### src/rtl/hmm_viterbi_multi_if.sv
// Bundle of config, emission-stream and result signals for the multi-HMM Viterbi scorer.
// master = controller/front-end side, slave = scorer side.
interface hmm_viterbi_multi_if #(
  parameter int N_HMM = 3,
  parameter int DW    = 32,
  parameter int TW    = 16,
  parameter int SW    = 40
);
  logic                      cfg_we;
  logic [2:0]                cfg_hmm;
  logic [3:0]                cfg_state;
  logic                      cfg_next;
  logic signed [TW-1:0]      cfg_data;
  logic                      start;
  logic                      in_valid;
  logic                      in_ready;
  logic [N_HMM*DW-1:0]       in_data;
  logic                      in_last;
  logic                      busy;
  logic                      out_valid;
  logic                      out_ready;
  logic [2:0]                out_idx;
  logic signed [SW-1:0]      out_score;
  logic [1:0]                state_dbg;

  modport master (
    output cfg_we, cfg_hmm, cfg_state, cfg_next, cfg_data, start,
           in_valid, in_data, in_last, out_ready,
    input  in_ready, busy, out_valid, out_idx, out_score, state_dbg
  );

  modport slave (
    input  cfg_we, cfg_hmm, cfg_state, cfg_next, cfg_data, start,
           in_valid, in_data, in_last, out_ready,
    output in_ready, busy, out_valid, out_idx, out_score, state_dbg
  );
endinterface

### src/rtl/hmm_viterbi_multi.sv
// Log-domain Viterbi scorer for N_HMM left-to-right HMMs run in parallel, one state-beat per
// accepted emission; at end of utterance reports the HMM with the best final-state score.
module hmm_viterbi_multi #(
  parameter int N_HMM      = 3,
  parameter int STATE      = 5,
  parameter int MAX_FRAMES = 32,
  parameter int DW         = 32,
  parameter int TW         = 16,
  parameter int SW         = 40
) (
  input  logic             clk,
  input  logic             reset,
  hmm_viterbi_multi_if.slave bus
);

  localparam int SCW = (STATE > 1) ? $clog2(STATE) : 1;
  localparam int TCW = $clog2(MAX_FRAMES + 1);
  localparam logic signed [SW-1:0] NEG_INF = {1'b1, {(SW-1){1'b0}}};
  localparam logic signed [SW-1:0] POS_MAX = {1'b0, {(SW-1){1'b1}}};

  typedef enum logic [1:0] {
    IDLE   = 2'd0,
    ACCUM  = 2'd1,
    DECIDE = 2'd2,
    OUT    = 2'd3
  } state_t;

  state_t state, state_next;

  logic [SCW-1:0]       s_cnt;
  logic [TCW-1:0]       t_cnt;
  logic [2:0]           d_cnt;
  logic signed [SW-1:0] best_score;
  logic [2:0]           best_idx;
  logic                 out_valid_q;
  logic [2:0]           out_idx_q;
  logic signed [SW-1:0] out_score_q;

  logic signed [TW-1:0] a_self [N_HMM][STATE];
  logic signed [TW-1:0] a_next [N_HMM][STATE];
  logic signed [SW-1:0] delta  [N_HMM][STATE];
  logic signed [SW-1:0] prev_d [N_HMM];

  logic signed [SW-1:0] cur_d  [N_HMM];
  logic signed [TW-1:0] as_v   [N_HMM];
  logic signed [TW-1:0] an_v   [N_HMM];
  logic signed [SW-1:0] x_v    [N_HMM];
  logic signed [SW-1:0] c_self [N_HMM];
  logic signed [SW-1:0] c_next [N_HMM];
  logic signed [SW-1:0] new_d  [N_HMM];
  logic signed [SW-1:0] fin_sel;

  logic beat, last_state, last_frame;

  // NEG_INF is absorbing (an unreachable state stays unreachable); otherwise clamp to range.
  function automatic logic signed [SW-1:0] sat_add(input logic signed [SW-1:0] a,
                                                   input logic signed [SW-1:0] b);
    logic signed [SW:0] sum;
    if (a == NEG_INF) return NEG_INF;
    sum = {a[SW-1], a} + {b[SW-1], b};
    if (sum[SW] != sum[SW-1]) return sum[SW] ? NEG_INF : POS_MAX;
    return sum[SW-1:0];
  endfunction

  function automatic logic signed [SW-1:0] ext_x(input logic [DW-1:0] v);
    return {{(SW-DW){v[DW-1]}}, v};
  endfunction

  function automatic logic signed [SW-1:0] ext_a(input logic [TW-1:0] v);
    return {{(SW-TW){v[TW-1]}}, v};
  endfunction

  // Emission stream: a beat transfers on a rising clk when in_valid && in_ready; in_valid may
  // be held low to stall, in_ready is high only in ACCUM, and in_last is sampled on the last
  // state beat of a frame only.
  assign beat       = (state == ACCUM) && bus.in_valid;
  assign last_state = (s_cnt == SCW'(STATE - 1));
  assign last_frame = bus.in_last || (t_cnt == TCW'(MAX_FRAMES - 1));

  always_ff @(posedge clk or posedge reset) begin
    if (reset) state <= IDLE;
    else       state <= state_next;
  end

  always_comb begin
    state_next = state;
    case (state)
      IDLE:    if (bus.start) state_next = ACCUM;
      ACCUM:   if (beat && last_state && last_frame) state_next = DECIDE;
      DECIDE:  if (d_cnt == 3'(N_HMM - 1)) state_next = OUT;
      OUT:     if (out_valid_q && bus.out_ready) state_next = IDLE;
      default: state_next = IDLE;
    endcase
  end

  always_comb begin
    bus.in_ready  = (state == ACCUM);
    bus.busy      = (state != IDLE);
    bus.state_dbg = state;
  end

  assign bus.out_valid = out_valid_q;
  assign bus.out_idx   = out_idx_q;
  assign bus.out_score = out_score_q;

  // Per-HMM recursion for the state addressed by s_cnt.
  always_comb begin
    for (int h = 0; h < N_HMM; h++) begin
      cur_d[h] = NEG_INF;
      as_v[h]  = '0;
      an_v[h]  = '0;
      for (int s = 0; s < STATE; s++) begin
        if (s_cnt == SCW'(s)) begin
          cur_d[h] = delta[h][s];
          as_v[h]  = a_self[h][s];
          an_v[h]  = a_next[h][s];
        end
      end
      x_v[h]    = ext_x(bus.in_data[h*DW +: DW]);
      c_self[h] = sat_add(cur_d[h], ext_a(as_v[h]));
      c_next[h] = sat_add(prev_d[h], ext_a(an_v[h]));
      if (t_cnt == '0)
        new_d[h] = (s_cnt == '0) ? x_v[h] : NEG_INF;
      else if (s_cnt == '0)
        new_d[h] = sat_add(c_self[h], x_v[h]);
      else
        new_d[h] = sat_add((c_self[h] >= c_next[h]) ? c_self[h] : c_next[h], x_v[h]);
    end
  end

  always_comb begin
    fin_sel = delta[0][STATE-1];
    for (int h = 0; h < N_HMM; h++)
      if (d_cnt == 3'(h)) fin_sel = delta[h][STATE-1];
  end

  // Path metrics are not reset: IDLE re-initialises them before any utterance uses them.
  always_ff @(posedge clk) begin
    if (state == IDLE) begin
      for (int h = 0; h < N_HMM; h++) begin
        prev_d[h] <= NEG_INF;
        for (int s = 0; s < STATE; s++) delta[h][s] <= NEG_INF;
      end
    end else if (beat) begin
      for (int h = 0; h < N_HMM; h++) begin
        prev_d[h] <= cur_d[h];
        for (int s = 0; s < STATE; s++)
          if (s_cnt == SCW'(s)) delta[h][s] <= new_d[h];
      end
    end
  end

  // Transition tables survive reset; writes land only while idle and out-of-range targets miss.
  always_ff @(posedge clk) begin
    if (state == IDLE && bus.cfg_we) begin
      for (int h = 0; h < N_HMM; h++) begin
        for (int s = 0; s < STATE; s++) begin
          if (bus.cfg_hmm == 3'(h) && bus.cfg_state == 4'(s)) begin
            if (!bus.cfg_next)  a_self[h][s] <= bus.cfg_data;
            else if (s != 0)    a_next[h][s] <= bus.cfg_data;
          end
        end
      end
    end
  end

  always_ff @(posedge clk or posedge reset) begin
    if (reset) begin
      s_cnt       <= '0;
      t_cnt       <= '0;
      d_cnt       <= '0;
      best_score  <= '0;
      best_idx    <= '0;
      out_valid_q <= 1'b0;
      out_idx_q   <= '0;
      out_score_q <= '0;
    end else begin
      case (state)
        IDLE: begin
          s_cnt <= '0;
          t_cnt <= '0;
          d_cnt <= '0;
        end
        ACCUM: begin
          d_cnt <= '0;
          if (beat) begin
            if (last_state) begin
              s_cnt <= '0;
              t_cnt <= t_cnt + 1'b1;
            end else begin
              s_cnt <= s_cnt + 1'b1;
            end
          end
        end
        DECIDE: begin
          d_cnt <= d_cnt + 1'b1;
          // Strictly-greater keeps the lowest index on ties.
          if (d_cnt == '0 || fin_sel > best_score) begin
            best_score <= fin_sel;
            best_idx   <= d_cnt;
          end
        end
        OUT: begin
          if (!out_valid_q) begin
            out_valid_q <= 1'b1;
            out_idx_q   <= best_idx;
            out_score_q <= best_score;
          end else if (bus.out_ready) begin
            out_valid_q <= 1'b0;
          end
        end
        default: ;
      endcase
    end
  end

endmodule

### src/flat_wrapper.sv
// flat-port wrapper written by rule: the top's interface ports become plain ports
module hmm_viterbi_multi_flat 
#(
  parameter int N_HMM      = 3,
  parameter int STATE      = 5,
  parameter int MAX_FRAMES = 32,
  parameter int DW         = 32,
  parameter int TW         = 16,
  parameter int SW         = 40
)
  (clk, reset, bus_cfg_we, bus_cfg_hmm, bus_cfg_state, bus_cfg_next, bus_cfg_data, bus_start, bus_in_valid, bus_in_data, bus_in_last, bus_out_ready, bus_in_ready, bus_busy, bus_out_valid, bus_out_idx, bus_out_score, bus_state_dbg);
  hmm_viterbi_multi_if #(.N_HMM(N_HMM), .DW(DW), .TW(TW), .SW(SW)) bus_i ();
  input  logic clk;
  input  logic reset;
  input wire logic [$bits(bus_i.cfg_we)-1:0] bus_cfg_we;
  input wire logic [$bits(bus_i.cfg_hmm)-1:0] bus_cfg_hmm;
  input wire logic [$bits(bus_i.cfg_state)-1:0] bus_cfg_state;
  input wire logic [$bits(bus_i.cfg_next)-1:0] bus_cfg_next;
  input wire logic [$bits(bus_i.cfg_data)-1:0] bus_cfg_data;
  input wire logic [$bits(bus_i.start)-1:0] bus_start;
  input wire logic [$bits(bus_i.in_valid)-1:0] bus_in_valid;
  input wire logic [$bits(bus_i.in_data)-1:0] bus_in_data;
  input wire logic [$bits(bus_i.in_last)-1:0] bus_in_last;
  input wire logic [$bits(bus_i.out_ready)-1:0] bus_out_ready;
  output wire logic [$bits(bus_i.in_ready)-1:0] bus_in_ready;
  output wire logic [$bits(bus_i.busy)-1:0] bus_busy;
  output wire logic [$bits(bus_i.out_valid)-1:0] bus_out_valid;
  output wire logic [$bits(bus_i.out_idx)-1:0] bus_out_idx;
  output wire logic [$bits(bus_i.out_score)-1:0] bus_out_score;
  output wire logic [$bits(bus_i.state_dbg)-1:0] bus_state_dbg;
  assign bus_i.cfg_we = bus_cfg_we;
  assign bus_i.cfg_hmm = bus_cfg_hmm;
  assign bus_i.cfg_state = bus_cfg_state;
  assign bus_i.cfg_next = bus_cfg_next;
  assign bus_i.cfg_data = bus_cfg_data;
  assign bus_i.start = bus_start;
  assign bus_i.in_valid = bus_in_valid;
  assign bus_i.in_data = bus_in_data;
  assign bus_i.in_last = bus_in_last;
  assign bus_i.out_ready = bus_out_ready;
  assign bus_in_ready = bus_i.in_ready;
  assign bus_busy = bus_i.busy;
  assign bus_out_valid = bus_i.out_valid;
  assign bus_out_idx = bus_i.out_idx;
  assign bus_out_score = bus_i.out_score;
  assign bus_state_dbg = bus_i.state_dbg;
  hmm_viterbi_multi #(.N_HMM(N_HMM), .STATE(STATE), .MAX_FRAMES(MAX_FRAMES), .DW(DW), .TW(TW), .SW(SW)) u_core (.clk(clk), .reset(reset), .bus(bus_i));
endmodule
### config.mk
export PLATFORM = ihp-sg13g2
export DESIGN_NAME = hmm_viterbi_multi_flat
export DESIGN_NICKNAME = d
export VERILOG_FILES = /design/src/rtl/hmm_viterbi_multi_if.sv /design/src/rtl/hmm_viterbi_multi.sv /design/src/flat_wrapper.sv
export SDC_FILE = /design/constraint.sdc
export NUM_CORES = 2
export LEC_CHECK = 0
export BUFFER_PORTS_ARGS = -buffer_cell sg13g2_buf_4
export CELL_PAD_IN_SITES_DETAIL_PLACEMENT = 1
export CELL_PAD_IN_SITES_GLOBAL_PLACEMENT = 2
export CORE_MARGIN = 25
export CORE_UTILIZATION = 38
export CTS_CLUSTER_SIZE = 5
export DETAILED_ROUTE_END_ITERATION = 7
export PLACE_DENSITY_LB_ADDON = 0.15
export SYNTH_ARGS = -nofsm -noshare
export SYNTH_HDL_FRONTEND = slang
export SYNTH_SLANG_ARGS = --single-unit
### constraint.sdc
create_clock -name clk -period 5.2 [get_ports clk]
set_input_delay 1.56 -clock clk [delete_from_list [all_inputs] [get_ports clk]]
set_output_delay 1.56 -clock clk [all_outputs]
set_load 0.05 [all_outputs]
# [Word level (Yosys, flattened, before mapping)]
# Memories as Yosys holds them, arrays and structs flattened.
# Index checks and enable logic that the tools add are counted.
[word_totals] ramBits=1152 ff_bits=101 mem_count=4 wordCells=469 inputBits=127 output_inout_bits=48
[op_classes] bitwise=19 reduce_logical=41 eq_ne=46 n_addsub=15 magnitude_cmp=4 mux=331
[memory_table] memory="u_core.delta" depth=3 word_bits=200 read_ports=3 rd_clocked_by_memory_dff=0 wr=3 line="hmm_viterbi_multi.sv:41" source="logic signed [SW-1:0] delta [N_HMM][STATE];"
[memory_table] memory="u_core.a_self" depth=3 word_bits=80 read_ports=3 rd_clocked_by_memory_dff=0 wr=1 line="hmm_viterbi_multi.sv:39" source="logic signed [TW-1:0] a_self [N_HMM][STATE];"
[memory_table] memory="u_core.a_next" depth=3 word_bits=64 read_ports=3 rd_clocked_by_memory_dff=0 wr=1 line="hmm_viterbi_multi.sv:40" source="logic signed [TW-1:0] a_next [N_HMM][STATE];"
[memory_table] memory="u_core.prev_d" depth=3 word_bits=40 read_ports=3 rd_clocked_by_memory_dff=0 wr=3 line="hmm_viterbi_multi.sv:42" source="logic signed [SW-1:0] prev_d [N_HMM];"
[op_table] operator="$mux 40" n=107
[op_table] operator="$eq 40x40->1 const B" n=12
[op_table] operator="$mux 16" n=30
[op_table] operator="$add 40x16->41" n=6
[op_table] operator="$add 40x32->41" n=6
[op_table] operator="$mux 1" n=170
[op_table] operator="$mux 80" n=2
[op_table] operator="$reduce_or 80->1" n=2
[op_table] operator="$mux 64" n=2
[op_table] operator="$reduce_or 64->1" n=2
[op_table] operator="$ge 40x40->1" n=3
[op_table] operator="$gt 40x40->1" n=1
[op_table] operator="$logic_and 1x1->1" n=20
[op_table] operator="$or 1x1->1" n=18
[op_table] operator="$mux 2" n=8
[op_table] operator="$eq 3x2->1 const B" n=4
[op_table] operator="$mux 6" n=2
[op_table] operator="$ne 1x1->1" n=12
[op_table] operator="$pmux 3 s2" n=2
[op_table] operator="$pmux 6 s2" n=1
[op_table] operator="$mux 5" n=2
[op_table] operator="$ne 2x1->1 const B" n=5
[op_table] operator="$eq 3x1->1 const B" n=3
[op_table] operator="$logic_not 3->1" n=3
[op_table] operator="other kinds (23)" n=33

# [Depth between registers and ports, before layout]
[depth] word_depth=26 depth_mapped=57 ltp_nobuf=33

# [Worst setup path before layout]
# No wires, ideal clock.
[synth_path] kind="reg-to-reg" startpoint="register u_core.s_cnt[0]" endpoint="memory u_core.delta[0][184] (netlist bit)" n_path_buf=17 setup_slack_ps=-442 period_less_slack_ps=5642 path_stages_with_launch=49 arrival_time_ps=5512 setup_time_ps=130 t_required_ps=5070 cell_sequence="dfrbpq_1 -> buf_16 -> buf_16 -> mux2_1 -> mux2_1 -> a21o_1 -> buf_2 -> xnor2_1 -> or3_1 -> nor4_1 -> nor4_1 -> buf_4 -> a221oi_1 -> mux2_2 -> nand2_2 -> mux2_1 -> buf_4 -> a221oi_1 -> [13 not listed] -> nor4_1 -> nor2b_1 -> nand3_1 -> or3_1 -> buf_4 -> a21oi_1 -> a21oi_2 -> buf_8 -> or4_2 -> buf_4 -> and2_1 -> buf_8 -> buf_16 -> o21ai_1 -> a22oi_1 -> buf_2 -> or2_2 -> o21ai_1"
[synth_lines] element="start: declaration" line="hmm_viterbi_multi.sv:30" source="logic [SCW-1:0] s_cnt;"
[synth_lines] element="start signal: assignment" line="hmm_viterbi_multi.sv:191" source="s_cnt <= s_cnt + 1'b1;"
[synth_lines] element="end: declaration" line="hmm_viterbi_multi.sv:41"

==> flow_metrics.env <==
export IMPL_status="complete, but fails checks"
export IMPL_violations="negative setup slack"
export IMPL_vdd_ir_drop_max_v=0.0197
export IMPL_synthMuxAreaShare_pct=9.87
export IMPL_synthSimpleGateAreaFrac_pct=22.7
export IMPL_finalPower_mw=89.7
export IMPL_avgSynthCellArea_um2=13.9
export IMPL_pwr_share_comb_pct=66.3
export IMPL_grtUsagemetal4_pct=2.33
export IMPL_coreArea_um2=523000
export IMPL_cts_sinks=1253
export IMPL_synthDistinctLibCells=47
export IMPL_crit_slowest_cell="a221oi_1"
export IMPL_yosys_top_cells_count="nand2_1 (1343), o21ai_1 (1339), dfrbpq_1 (1253), buf_1 (1183), mux2_1 (1078)"
export IMPL_root_buffer="buf_16"
export IMPL_critical_path_required_ns=5.52
export IMPL_cts_made_buffers=324
export IMPL_cp_slowest_stage_delay_ns=0.26
export IMPL_p_seq_share_pct=18.9
export IMPL_n_tap_cell=0
export IMPL_drv_cap=0
export IMPL_path_class="flop to flop"
export IMPL_endpoint_kind="flop"
export IMPL_portBuffers=174
export IMPL_max_freq_ghz=0.144
export IMPL_leakage_nw=15800
export IMPL_grt_use_total_pct=16.6
export IMPL_final_hold_violation_count=0
export IMPL_num_vias=131313
export IMPL_synth_compound_area_share_pct=18.6
export IMPL_dpl_cell_area_um2=241000
export IMPL_ioPinCount=175
export IMPL_post_dp_hpwl_um=676000
export IMPL_hold_class="flop to flop"
export IMPL_synthDominantCellAreaShare_pct=30.7
export IMPL_die_w_um=775
export IMPL_placement_setup_worst_slack_ns=-2.21
export IMPL_gp_congestion=0.600
export IMPL_areaGrowthSynthToFinish_pct=31.2
export IMPL_path_clk_slew_ns=0.03
export IMPL_syn_area_um2=200000
export IMPL_grt_use_metal3_pct=26.6
export IMPL_tightest_slew_ns=1.14
export IMPL_slew_headroom_pct=54.4
export IMPL_synth_largest_area_cell="dfrbpq_1"
export IMPL_clk_latency_ns=0.47
export IMPL_drc=0
export IMPL_internal_power_mw=49.9
export IMPL_drt_total_wl_um=805000
export IMPL_rsz0062_at_grt="true"
export IMPL_wire_per_inst_um=39.2
export IMPL_p_sw_mw=39.7
export IMPL_viasPerCell=6.40
export IMPL_setup_viol=600
export IMPL_post_route_period_util_pct=133
export IMPL_hold_ws_ns=0.286
export IMPL_final_max_slew_viol_count=0
export IMPL_cts_tree="done"
export IMPL_final_min_clock_period_ns=6.93
export IMPL_clock_power_share_pct=14.8
export IMPL_synth_comb_area_leader="simple AND/OR/NAND/NOR gates"
export IMPL_grt_util_metal2_pct=38.5
export IMPL_grt_max_degree=9
export IMPL_top_usage_layer="Metal2"
export IMPL_setup_ws_ns=-1.73
export IMPL_synth_cells=14401
export IMPL_synthFlopType="dfrbpq_1"
export IMPL_antenna_found_initial=10
export IMPL_synth_area_leaders="dfrbpq_1 (31%), mux2_1 (9.8%), o21ai_1 (6.1%)"
export IMPL_worstSetupStartpointType="flop"
export IMPL_worst_ep_arrival_time_ns=7.25
export IMPL_drive_above_1_share_pct=11.8
export IMPL_drt_pass1_iterations=6
export IMPL_yosysWarnings=3
export IMPL_seq_area_frac_synth_pct=30.7
export IMPL_start_util_pct=38.2
export IMPL_htree_num_levels=6
export IMPL_grt_pass1_wl_um=1130000
export IMPL_drt_iter0_drc=10593
export IMPL_clockBufferDepth=4
export IMPL_drtAntennaViolNets=0
export IMPL_ys_ff_latch=1253
export IMPL_nNetsFinal=20647
export IMPL_swShare_pct=44.3
export IMPL_synth_most_common_cell="nand2_1"
export IMPL_fin_area_um2=262000
export IMPL_grt_pass1_vias=130708
export IMPL_fin_skew_ns=0.0369
export IMPL_synth_xor_area_share_pct=4.82
export IMPL_chipHeight_um=775
export IMPL_dieArea_um2=601000
export IMPL_powerDensity_nw_per_um2=342
export IMPL_crit_path_max_fanout=8
export IMPL_drv_fanout=0
export IMPL_rows=191
export IMPL_grt_overflow_total=0
export IMPL_antenna_cells=0
-- cells in the final DEF, fill, tap and decap left out, types with 479 or more instances in the layout --
cell and instances:
dfrbpq_1 1250, xnor2_1 530, inv_1 479, a21oi_1 871
nor2_1 828, mux2_1 1061, tiehi 1152, nand2_1 1307
o21ai_1 1339, buf_1 5268, buf_2 751, a22oi_1 549
nand3_1 562
-- worst max-delay path, delay by kind of cell, from the launching register on --
family	cells	cell delay (ns)
buf+inv	15	1.59
flops	1	0.21
compound gates	15	2.19
xor+xnor	2	0.35
mux	4	0.75
simple gates	12	1.73
-- metal layers --
metal,wire length [um],vias up
Metal1,-,61432
Metal2,382000,63610
Metal3,355000,6070
Metal4,64300,201
Metal5,4150,-
-- area by class of cell --
class                   instances  area (um2)
fillers                     38257      261000
clock buffers                 329       14900
clock inverters                 2        10.9
multi-input cells           10437      113000
repair buffers               6868       61400
flip-flops and latches       1253       61400
tie cells                    1152        8360
inverters                     484        2650
-- path summary, 6_finish.rpt --
path                       cells past startpoint            startpoint  slack, ns                  endpoint
setup / recovery                              48       u_core.s_cnt[1]      -1.73      u_core.delta[0][513]
hold / removal                                 2  u_core.delta[0][126]       0.29      u_core.delta[0][126]
setup reg to reg                              48       u_core.s_cnt[1]      -1.73      u_core.delta[0][513]
hold reg to reg                                2  u_core.delta[0][126]       0.29      u_core.delta[0][126]
max in group asynchronous                      6                 reset       2.76      u_core.best_score[4]
min in group asynchronous                      2                 reset       1.40  u_core.bus.out_score[31]
-- power groups by stage --
stage / combinational (mW) / clock [mW] / sequential, mW
4_1_cts: 57.4 / 13.2 / 17.0
6_report: 59.4 / 13.3 / 17.0
2_1_floorplan: 32.6 / 0 / 16.7
3_5_place_dp: 55.9 / 0 / 17.0
5_1_grt: 63.4 / 13.6 / 17.1
3_3_place_gp: 54.5 / 0 / 17.0
-- registers in the layout, summed over array words and instances (netlist names), 3 cells and up --
| signal | cells |
|---|---|
| u_core.bus.out_idx | 3 |
| u_core.best_score | 40 |
| u_core.a_self | 240 |
| u_core.best_idx | 3 |
| u_core.delta | 600 |
| u_core.t_cnt | 6 |
| u_core.bus.out_score | 40 |
| u_core.d_cnt | 3 |
| u_core.prev_d | 120 |
| u_core.s_cnt | 3 |
| u_core.a_next | 192 |
-- logic make-up after synthesis --
family	after synthesis
other	1
flip-flops	1253
XOR/XNOR	663
AO/OA/AOI/OAI	3612
buffers and inverters	2710
AND/OR/NAND/NOR	5078
multiplexers	1084
-- metrics by stage --
stage          instances  TNS (ns)  utilization, %
2_1_floorplan      15552    -67.09               -
3_3_place_gp       19734   -903.27            46.1
3_5_place_dp       19738  -1134.81            46.1
4_1_cts            20426   -738.97            49.8
5_1_grt            20525  -1088.07            50.1
6_report           20525   -888.67            50.1
-- repair_timing --
item,CTS,global route
resized for setup,346,145
gates cloned,0,0
setup buffers,360,129
endpoints found under the hold margin,0,0
pin swaps,289,237
setup endpoints to repair,600,600
hold buffers,0,0
Note: power is estimated with default switching activity, not from simulation.
